### src/rtl/microcode_sequencer.sv
// Microcode sequencer: steps through microsteps, gates the external decoder's control word, latches IR/flags.
// Optional step-overflow watchdog enabled by defining MICROCODE_SEQUENCER_WATCHDOG_EN.
module microcode_sequencer #(
   parameter int unsigned INSTRUCTION_WIDTH  = 16,
   parameter int unsigned INSTRUCTION_STEPS  = 32,
   parameter int unsigned CONTROL_WORD_WIDTH = 32,
   parameter int unsigned FLAG_WIDTH         = 3,
   parameter int unsigned COUNT_WIDTH        = 16,
   parameter int unsigned ADV_BIT            = 0,
   parameter int unsigned HLT_BIT            = 1,
   parameter int unsigned II_BIT             = 2,
   parameter int unsigned EL_BIT             = 3,
   localparam int unsigned STEP_WIDTH = (INSTRUCTION_STEPS > 1) ? $clog2(INSTRUCTION_STEPS) : 1
) (
   input  logic                          i_clk,
   input  logic                          i_reset,
   input  logic                          i_run,
   input  logic                          i_single,
   input  logic                          i_step_pulse,
   input  logic                          i_resume,
   input  logic [INSTRUCTION_WIDTH-1:0]  i_bus,
   input  logic [FLAG_WIDTH-1:0]         i_alu_flags,
   input  logic [CONTROL_WORD_WIDTH-1:0] i_decoded_word,
   output logic [INSTRUCTION_WIDTH-1:0]  o_instruction,
   output logic [STEP_WIDTH-1:0]         o_step,
   output logic [FLAG_WIDTH-1:0]         o_flags,
   output logic [CONTROL_WORD_WIDTH-1:0] o_control_word,
   output logic                          o_halted,
   output logic                          o_fault,
   output logic [COUNT_WIDTH-1:0]        o_instr_count
);

   typedef enum logic [1:0] {
      ST_RUN    = 2'd0,
      ST_HALTED = 2'd1,
      ST_FAULT  = 2'd2
   } state_e;

   localparam logic [STEP_WIDTH-1:0] LAST_STEP = STEP_WIDTH'(INSTRUCTION_STEPS - 1);

   state_e                       state_q;
   logic [STEP_WIDTH-1:0]        step_q;
   logic [STEP_WIDTH-1:0]        step_d;
   logic [INSTRUCTION_WIDTH-1:0] instr_q;
   logic [FLAG_WIDTH-1:0]        flags_q;
   logic [COUNT_WIDTH-1:0]       count_q;
   logic [COUNT_WIDTH-1:0]       count_d;
   logic                         step_req;
   logic                         en;
   logic                         last_step;

   // Reset gates the enable so no control word escapes during the reset cycle.
   assign step_req  = i_single ? i_step_pulse : i_run;
   assign en        = !i_reset && (state_q == ST_RUN) && step_req;
   assign last_step = (step_q == LAST_STEP);
   assign step_d    = last_step ? '0 : step_q + STEP_WIDTH'(1);
   assign count_d   = (&count_q) ? count_q : count_q + COUNT_WIDTH'(1);

   assign o_control_word = en ? i_decoded_word : '0;
   assign o_instruction  = instr_q;
   assign o_step         = step_q;
   assign o_flags        = flags_q;
   assign o_instr_count  = count_q;
   assign o_halted       = (state_q == ST_HALTED);
`ifdef MICROCODE_SEQUENCER_WATCHDOG_EN
   assign o_fault        = (state_q == ST_FAULT);
`else
   assign o_fault        = 1'b0;
`endif

   // Sequencer state and datapath registers.
   always_ff @(posedge i_clk) begin
      if (i_reset) begin
         state_q <= ST_RUN;
         step_q  <= '0;
         instr_q <= '0;
         flags_q <= '0;
         count_q <= '0;
      end else begin
         case (state_q)
            ST_RUN: begin
               if (en) begin
                  if (i_decoded_word[II_BIT]) instr_q <= i_bus;
                  if (i_decoded_word[EL_BIT]) flags_q <= i_alu_flags;
                  if (i_decoded_word[HLT_BIT]) begin
                     state_q <= ST_HALTED;
                     step_q  <= '0;
                  end else if (i_decoded_word[ADV_BIT]) begin
                     step_q  <= '0;
                     count_q <= count_d;
                  end else if (last_step) begin
`ifdef MICROCODE_SEQUENCER_WATCHDOG_EN
                     state_q <= ST_FAULT;
`else
                     step_q  <= step_d;
`endif
                  end else begin
                     step_q <= step_d;
                  end
               end
            end
            ST_HALTED: begin
               if (i_resume) begin
                  state_q <= ST_RUN;
                  step_q  <= '0;
               end
            end
            ST_FAULT: begin
               state_q <= ST_FAULT;
            end
            default: begin
               state_q <= ST_RUN;
            end
         endcase
      end
   end

endmodule

### config.mk
export PLATFORM = ihp-sg13g2
export DESIGN_NAME = microcode_sequencer
export DESIGN_NICKNAME = d
export VERILOG_FILES = /design/src/rtl/microcode_sequencer.sv
export SDC_FILE = /design/constraint.sdc
export NUM_CORES = 1
export LEC_CHECK = 0
export BUFFER_PORTS_ARGS = -buffer_cell sg13g2_buf_1
export CAP_MARGIN = 20
export CORE_MARGIN = 25
export CORE_UTILIZATION = 45
export DETAILED_ROUTE_END_ITERATION = 10
export PLACE_DENSITY = 0.83
export REMOVE_ABC_BUFFERS = 1
export SLEW_MARGIN = 10
export SYNTH_ARGS = -nofsm -noshare
export SYNTH_HDL_FRONTEND = slang
export SYNTH_SLANG_ARGS = --single-unit
export TNS_END_PERCENT = 1
### constraint.sdc
create_clock -name i_clk -period 1.6 [get_ports i_clk]
set_clock_uncertainty 0.1 [all_clocks]
set_input_delay 0.32 -clock i_clk [delete_from_list [all_inputs] [get_ports i_clk]]
set_output_delay 0.32 -clock i_clk [all_outputs]
set_load 0.1 [all_outputs]
Word level (Yosys, flattened, before mapping):

Index checks and enable logic that the tools add are counted.

* register bits after elaboration: 42
* bits in latches: 0
* RAM bits: 0
* ROM bits: 0
* output and inout port bits: 74
* memories: 0

* add/sub/neg operators: 2
* multipliers: 0
* divide/modulo/power cells: 0
* magnitude comparators: 0
* eq/ne operators: 6
* shift-type cells: 0
* muxes and demuxes: 12
* bitwise logic cells: 2
* reduce and logical (&&, ||, !) cells: 11

Operators with widths (number)
* 32-bit 2-to-1 mux: 1
* 5-bit 2-to-1 mux: 5
* 16-bit by 1-bit adder with 16-bit output (second input constant): 1
* 16-bit AND reduction: 1
* 3-bit AND reduction: 4
* 5-bit case mux with 2 select lines: 1
* 2-bit 2-to-1 mux: 3
* 2-bit inequality test (second input constant): 3
* 2-bit case mux with 3 select lines: 1
* 5-bit by 1-bit adder with 5-bit output (second input constant): 1
* 5-bit == test (second input constant): 1
* 5-bit AND reduction: 1
* 2-bit by 1-bit == test with 1-bit output (second input constant): 1
* 2-bit == test (second input constant): 1
* 1-bit logical AND: 2
* 2-bit zero test: 1
* 1-bit NOT: 2
* 2-bit nonzero test: 1
* 1-bit zero test: 1
* 1-bit 2-to-1 mux: 1

Depth between registers and ports, before layout:

Gate-level depths: netlist of the first run.

* depth in word-level cells: 6
* gate-level depth with buffers: 8
* depth with buffers taken out: 6

Worst setup path before layout of the first run:

No wires, ideal clock.

* path type: register to register
* start: register state_q[0]
* end: register step_q[2], in the netlist o_step[2]
* arrival time: 1.555 ns
* required time: 1.376 ns
* setup slack: -0.179 ns
* cell stages (with the launch flop): 6
* cells stage by stage: dfrbpq_1 nor2b_1 a22oi_1 nand3b_1 xor2_1 nor2_1

RTL lines
* start, declared: RTL line 41 `state_e state_q;`
* start signal, assigned: RTL line 74 `state_q <= ST_RUN;`
* start signal, assigned: RTL line 86 `state_q <= ST_HALTED;`
* start signal, assigned: RTL line 104 `state_q <= ST_RUN;`
* 2-bit by 1-bit == test with 1-bit output (*)
* named net o_halted: RTL line 28 `output logic o_halted,`
* 2-bit inequality test (no line) or 2-bit nonzero test (tied branches)
* 3-bit AND reduction (no line)
* end signal, assigned: RTL line 95 `step_q <= step_d;`
* end signal, assigned: RTL line 98 `step_q <= step_d;`
* end, declared: RTL line 42 `logic [STEP_WIDTH-1:0] step_q;`

Mark *: on every way through the listed nets, which the timed path passes. The rest lies on a longest branch.
A chain may end at the register's enable or synchronous reset.

Worst setup path after layout of the first run:

* start: register state_q[1]
* end: output port o_control_word[2]

* cells in the longest elaborated chain, start to end: 4

Ends and longest elaborated chain
* 2-bit zero test: RTL line 54 `assign en = !i_reset && (state_q == ST_RUN) && step_req;`
* 1-bit logical AND (2 in a row): RTL line 54
* 32-bit 2-to-1 mux: RTL line 59 `assign o_control_word = en ? i_decoded_word : '0;`
* end, declared: RTL line 27 `output logic [CONTROL_WORD_WIDTH-1:0] o_control_word,`

No other way between the ends.

==> qor.yml, run 1 <==
clocking:
  clock-sinks: 42
  cts_buffer_depth: 2
  root_buffer: "buf_4"
  cts_made_buffers: 9
  cts_max_level: 3
  insertion_delay_ps: 230
  cts_tree: "done"
  clk_pin_slew_ps: 50
  postCtsSetupRepairBufs: 0
synthesis:
  avgSynthCellArea_sq_um: 15.6
  synth_cells: 256
  ys_ff_latch: 42
  yosysWarnings: 1
  ys_seq_area_share_pct: 51.4
  netlist_area_sq_um: 4000
  synthDistinctLibCells: 33
sta:
  finalCriticalPeriod_ps: 1520
  max_freq_mhz: 659
  setup-tns-final_ps: 0
  setup_viol: 0
  hold_viol_final: 0
  maxSlewHeadroom_pct: 81.5
  worst_pin_slew_ps: 463
  min_period_over_period_pct: 94.8
  rsz0062_at_grt: "true"
  drv_fanout: 0
  finalMaxSlewViolations: 0
routing:
  wl_metal3_mm: 5.47
  drc: 0
  drt_iter0_drc: 91
  wire_per_inst_um: 24.9
  drt-metal2-wl_mm: 5.64
  ant_nets: 0
  vias: 2257
  viasPerCell: 4.98
  dr_wl_metal4_um: 194
  firstDrtPassIters: 4
  routed_wirelength_mm: 11.3
global_routing:
  antenna_found_initial: 0
  grt.metal2_usage_pct: 18.2
  grt_remaining_overflow: 0
  grt_use_total_pct: 7.50
  top_usage_layer: "Metal2"
  grt_pass1_vias: 2272
  grt_pass1_wl_mm: 17.0
  gr-usage-metal3_pct: 12.4
  use_metal4_pct: 0
  grt_max_degree: 9
min_path:
  min_to: "o_instruction[8]"
  hold_path_depth: 3
  worstHoldStart: "i_bus[8]"
  hp-class: "input port to flop"
floorplan:
  start_util_pct: 47.2
  die_w_um: 144
  dieArea_sq_um: 20800
  taps: 0
  core_region_area_sq_um: 8490
  ios: 131
  chipHeight_um: 144
  fp-row-count: 24
flow_run:
  cap_violations: 0
pwr:
  p_seq_share_pct: 61.4
  power.switching_uw: 558
  ir_drop_v: 0.00659
  leakage_uw: 0.187
  netSwitchingFraction_pct: 23.6
  clkPwrFrac_pct: 19.5
  intPower_uw: 1810
  power_uw: 2360
  comb_power_share_pct: 19.1
  power_density_nw_per_um2: 389
worst_setup_path:
  timing.rr.end: "o_instr_count[4]"
  startpoint_type: "flop"
  end_kind: "primary output"
  critPathRequiredTime_ps: 1180
  worstPathArrival_ps: 1100
  rrSetupSlack_ps: 140
  path_class: "flop to primary output"
  reg2reg_depth: 8
  critPathMaxFanout: 8
  r2r_start: "state_q[1]"
finish:
  fin_util_pct: 71.6
  drive_above_1_share_pct: 12.6
  instances_no_fill: 453
  area_growth_pct: 51.9
  antenna_cells: 0
  nets: 506
placed_design:
  dp_hpwl_mm: 9.74
  gp_congestion: 0.605
  portBuffers: 129
  placed_cells: 438
outcome:
  outcome: "finished, final reports clean"
==> per-layer routing <==
metal | part of all wire (%) | vias up
Metal3 | 48 | 42
Metal5 | 0 | -
Metal1 | - | 1232
Metal2 | 50 | 983
Metal4 | 1.7 | 0
==> power by group through the flow <==
stage | Clock (uW) | Combinational (uW) | Sequential, uW
after detailed placement | 0 | 447 | 1470
final | 460 | 452 | 1450
after global placement | 0 | 441 | 1470
after floorplan | 0 | 202 | 1530
after CTS | 481 | 448 | 1450
after global routing | 529 | 476 | 1450
==> state kept, by name (all words and copies together) (netlist names) <==
signal / count
o_flags: 3
o_instr_count: 16
o_instruction: 16
o_step: 5
state_q: 2
==> logic make-up (layout without fill, tap and decap cells) <==
family | count (synthesis) | count (layout) | synth area share, %
xor gates and xnor gates | 9 | 9 | 3.26
DFF | 42 | 42 | 51.4
muxes | 2 | 2 | 0.906
and+or+nand+nor | 138 | 138 | 30.4
other | 2 | 43 | 0.362
AOI/OAI and AO/OA | 40 | 40 | 9.29
buffers and inverters | 23 | 179 | 4.35
==> Yosys cell counts, drive strengths merged <==
cell	n	area, sq um
a21o	2	25.4
a21oi	30	272
a22oi	1	10.8
and2	34	308
and3	3	38.1
and4	2	29.0
buf	12	112
dfrbpq	42	2060
inv	11	61.7
mux2	2	36.3
nand2	41	301
nand2b	1	9.07
nand3	8	72.6
nand3b	2	25.4
nand4	5	54.4
nor2	18	131
nor2b	6	54.4
nor3	10	105
nor4	3	32.7
o21ai	7	63.5
or2	2	18.1
or3	2	25.4
or4	1	14.5
tiehi	1	7.26
tielo	1	7.26
xnor2	7	102
xor2	2	29.0
==> stage by stage <==
step | instance area (sq um) | setup slack (ps) | hold slack (ps)
4_1_cts | 6050 | 6.98 | 145
6_report | 6080 | 83.7 | 161
3_5_place_dp | 5880 | -20.5 | 188
3_3_place_gp | 5880 | 62.0 | 184
2_1_floorplan | 4190 | -264 | 164
5_1_grt | 6080 | -6.99 | 143
==> what timing repair did <==
item                                    in CTS  in global routing
pin swaps                                    0                  2
resized for setup                            1                  7
hold buffers                                 0                  0
endpoints found under the setup margin       8                 18
==> cells in the final DEF, fill, tap and decap left out, drive strengths merged, types with 5 or more instances in the layout <==
| cell | synthesis | routed |
|---|---|---|
| a21oi | 30 | 30 |
| and2 | 34 | 34 |
| buf | 12 | 162 |
| dfrbpq | 42 | 42 |
| inv | 11 | 17 |
| nand2 | 41 | 41 |
| nand3 | 8 | 8 |
| nand4 | 5 | 5 |
| nor2 | 18 | 18 |
| nor2b | 6 | 6 |
| nor3 | 10 | 10 |
| o21ai | 7 | 7 |
| tiehi | 1 | 42 |
| xnor2 | 7 | 7 |
==> area by class of cell <==
type | instances | area [sq um]
inverters | 11 | 65.3
clock inverters | 6 | 32.7
flip-flops and latches | 42 | 2060
clock buffers | 9 | 131
tie cells | 43 | 312
fillers | 433 | 2410
repair buffers | 153 | 1720
multi-input cells | 189 | 1770
==> worst max-delay path, cell delays in order (launching register included) <==
cell and delay (ps):
dfrbpq_2 200, nor3_2 110, and2_2 140, buf_8 80
buf_4 100, nand2_2 80, inv_4 60, buf_16 90
==> worst max path at each step <==
stage	startpoint	endpoint
final	state_q[1]	o_control_word[2]
after floorplan	i_single	o_control_word[2]
after global routing	state_q[1]	o_control_word[2]
after detailed placement	i_single	o_instr_count[4]
after CTS	state_q[1]	o_control_word[2]
after global placement	i_single	o_control_word[22]
Note: power is estimated with default switching activity, not from simulation.
==> run 2, diff against run 1 <==
- CORE_UTILIZATION: 45 -> 47
- PLACE_DENSITY: 0.83 -> 0.86
==> qor.yml, run 2 (synthesis results as in run 1) <==
placed_design:
  placed_cells: 438  # unchanged
  dp_hpwl_mm: 9.75  # +0.20%
  dpl-instance-area_sq_um: 5850  # -0.62%
  portBuffers: 129  # unchanged
  gp_congestion: 0.635  # +5.0%
clocking:
  root_buffer: "buf_4"
  cts_made_buffers: 9  # unchanged
  cts_buffer_depth: 2  # unchanged
  clock-sinks: 42  # unchanged
  postCtsSetupRepairBufs: 0  # unchanged
  insertion_delay_ps: 230  # about the same
  cts_tree: "done"
  cts_max_level: 3  # unchanged
  cts_hold_buf: 0  # unchanged
  clk_pin_slew_ps: 40  # about the same
pwr:
  power_density_nw_per_um2: 390  # +0.33%
  leakage_uw: 0.184  # -1.8%
  ir_drop_v: 0.00348  # -47%
  power_uw: 2350  # -0.69%
min_path:
  min_to: "o_instruction[12]"
  hp-class: "input port to flop"
  hold_path_depth: 3  # unchanged
  worstHoldStart: "i_bus[12]"
finish:
  fin_util_pct: 72.4  # +0.76 points
  seq_area_sq_um: 2060  # -0.18%
  area_growth_pct: 50.4
  antenna_cells: 0  # unchanged
  final_common_cell: "buf_1"
  final_cell_mix: "113 x buf_1, 42 x dfrbpq_1, 42 x tiehi"
  drive_above_1_share_pct: 11.9  # -0.66 points
  num-fill-cells: 390  # -9.9%
  fin_area_sq_um: 6020  # -1.0%
  multi_input_area_sq_um: 1760  # -0.31%
  nets: 506  # unchanged
  instances_no_fill: 453  # unchanged
floorplan:
  start_util_pct: 48.1  # +0.99 points
  taps: 0  # unchanged
  ios: 131  # unchanged
  core_region_area_sq_um: 8320  # -2.1%
  chipHeight_um: 142  # -1.4%
  fp-row-count: 24  # unchanged
  dieArea_sq_um: 20300  # -2.8%
  die_w_um: 142  # -1.4%
worst_setup_path:
  crit_family: "simple AND/OR/NAND/NOR gates"
  end_kind: "primary output"
  critPathMaxFanout: 8  # unchanged
  r2r_start: "state_q[1]"
  rrSetupSlack_ps: 190  # +50 ps
  cp.buffers_inverters: 2  # -2
  critPathRequiredTime_ps: 1180  # about the same
  critPathMaxStageDelay_ps: 210  # about the same
  path_class: "flop to primary output"
  worstPathArrival_ps: 1080  # -20 ps
  startpoint_type: "flop"
  path_cells: "nor3_2 -> and2_2 -> buf_4 -> and2_1 -> buf_8"
  cp_num_cells: 5  # -2
  timing.rr.end: "o_instr_count[4]"
  reg2reg_depth: 7  # -1
  crit_path_top_delay_cell: "dfrbpq_1"
sta:
  drv_fanout: 0  # unchanged
  rsz0062_at_grt: "false"
  finalMaxSlewViolations: 0  # unchanged
  finalCriticalPeriod_ps: 1500  # -17.5 ps
  hold_viol_final: 0  # unchanged
  worst_pin_slew_ps: 441  # -21.7 ps
  min_period_over_period_pct: 93.7  # -1.1 points
  setup_viol: 0  # unchanged
  setup-tns-final_ps: 0  # unchanged
  max_freq_mhz: 667  # +1.2%
  maxSlewHeadroom_pct: 82.4  # +0.87 points
global_routing:
  grt_remaining_overflow: 0  # unchanged
  grt_max_degree: 9  # unchanged
  antenna_found_initial: 0  # unchanged
  grt_pass1_vias: 2267  # -0.22%
  grt_pass1_wl_mm: 15.9  # -6.4%
  grt_use_total_pct: 7.36  # -0.14 points
routing:
  wire_per_inst_um: 24.3  # -2.6%
  ant_nets: 0  # unchanged
  firstDrtPassIters: 4  # unchanged
  dr_wl_metal4_um: 67  # -65%
  drc: 0  # unchanged
  viasPerCell: 4.87  # -2.3%
  drt-metal2-wl_mm: 5.80  # +3.0%
  wl_metal3_mm: 5.14  # -6.1%
  routed_wirelength_mm: 11.0  # -2.6%
  drt_iter0_drc: 150  # +65%
  vias: 2205  # -2.3%
outcome:
  outcome: "finished, final reports clean"
flow_run:
  cap_violations: 0  # unchanged
## run 2: report_power, final
part           internal (uW)  total (uW)  switching [uW]
Sequential              1440        1450            8.75
Clock                    218         452             234
Combinational            139         444             305
Total                   1800        2350             548
## run 2: routing by layer
| metal | up-vias | global-route usage, % | share of wire [%] |
|---|---|---|---|
| Metal5 | - | 0 | 0 |
| Metal3 | 24 | 11.8 | 47 |
| Metal2 | 945 | 18.4 | 53 |
| Metal1 | 1236 | - | - |
| Metal4 | 0 | 0 | 0.61 |
## run 2: how the worst max path moves through the flow
stage               start                end
2_1_floorplan    i_single  o_control_word[2]
3_3_place_gp     i_single   o_instr_count[5]
3_5_place_dp     i_single   o_instr_count[4]
4_1_cts        state_q[1]  o_control_word[9]
5_1_grt        state_q[1]  o_control_word[9]
6_report       state_q[1]  o_control_word[9]
## run 2: through the flow
stage          hold slack (ps)  setup WS (ps)
6_report                   161            101
5_1_grt                    138           9.19
4_1_cts                    149           30.6
3_5_place_dp               191          -21.4
3_3_place_gp               182           60.0
2_1_floorplan              164           -264
## run 2: repair_timing
action                                  4_1_cts  5_1_grt
pin swaps                                     0        1
endpoints found under the setup margin        4       12
resized for setup                             1        4
## run 2: worst register-to-register path, stage by stage (launching register included)
cell	delay [ps]
dfrbpq_1	210
nor3_2	110
buf_1	110
nand4_1	210
a21o_1	210
buf_2	130
or3_1	150
a21oi_1	80
## run 2: final cells by class
cell class | instances | area share, %
inverters | 11 | 1.02
flip-flops and latches | 42 | 34.2
clock inverters | 6 | 0.542
repair buffers | 153 | 27.7
clock buffers | 9 | 2.17
tie cells | 43 | 5.18
multi-input cells | 189 | 29.2
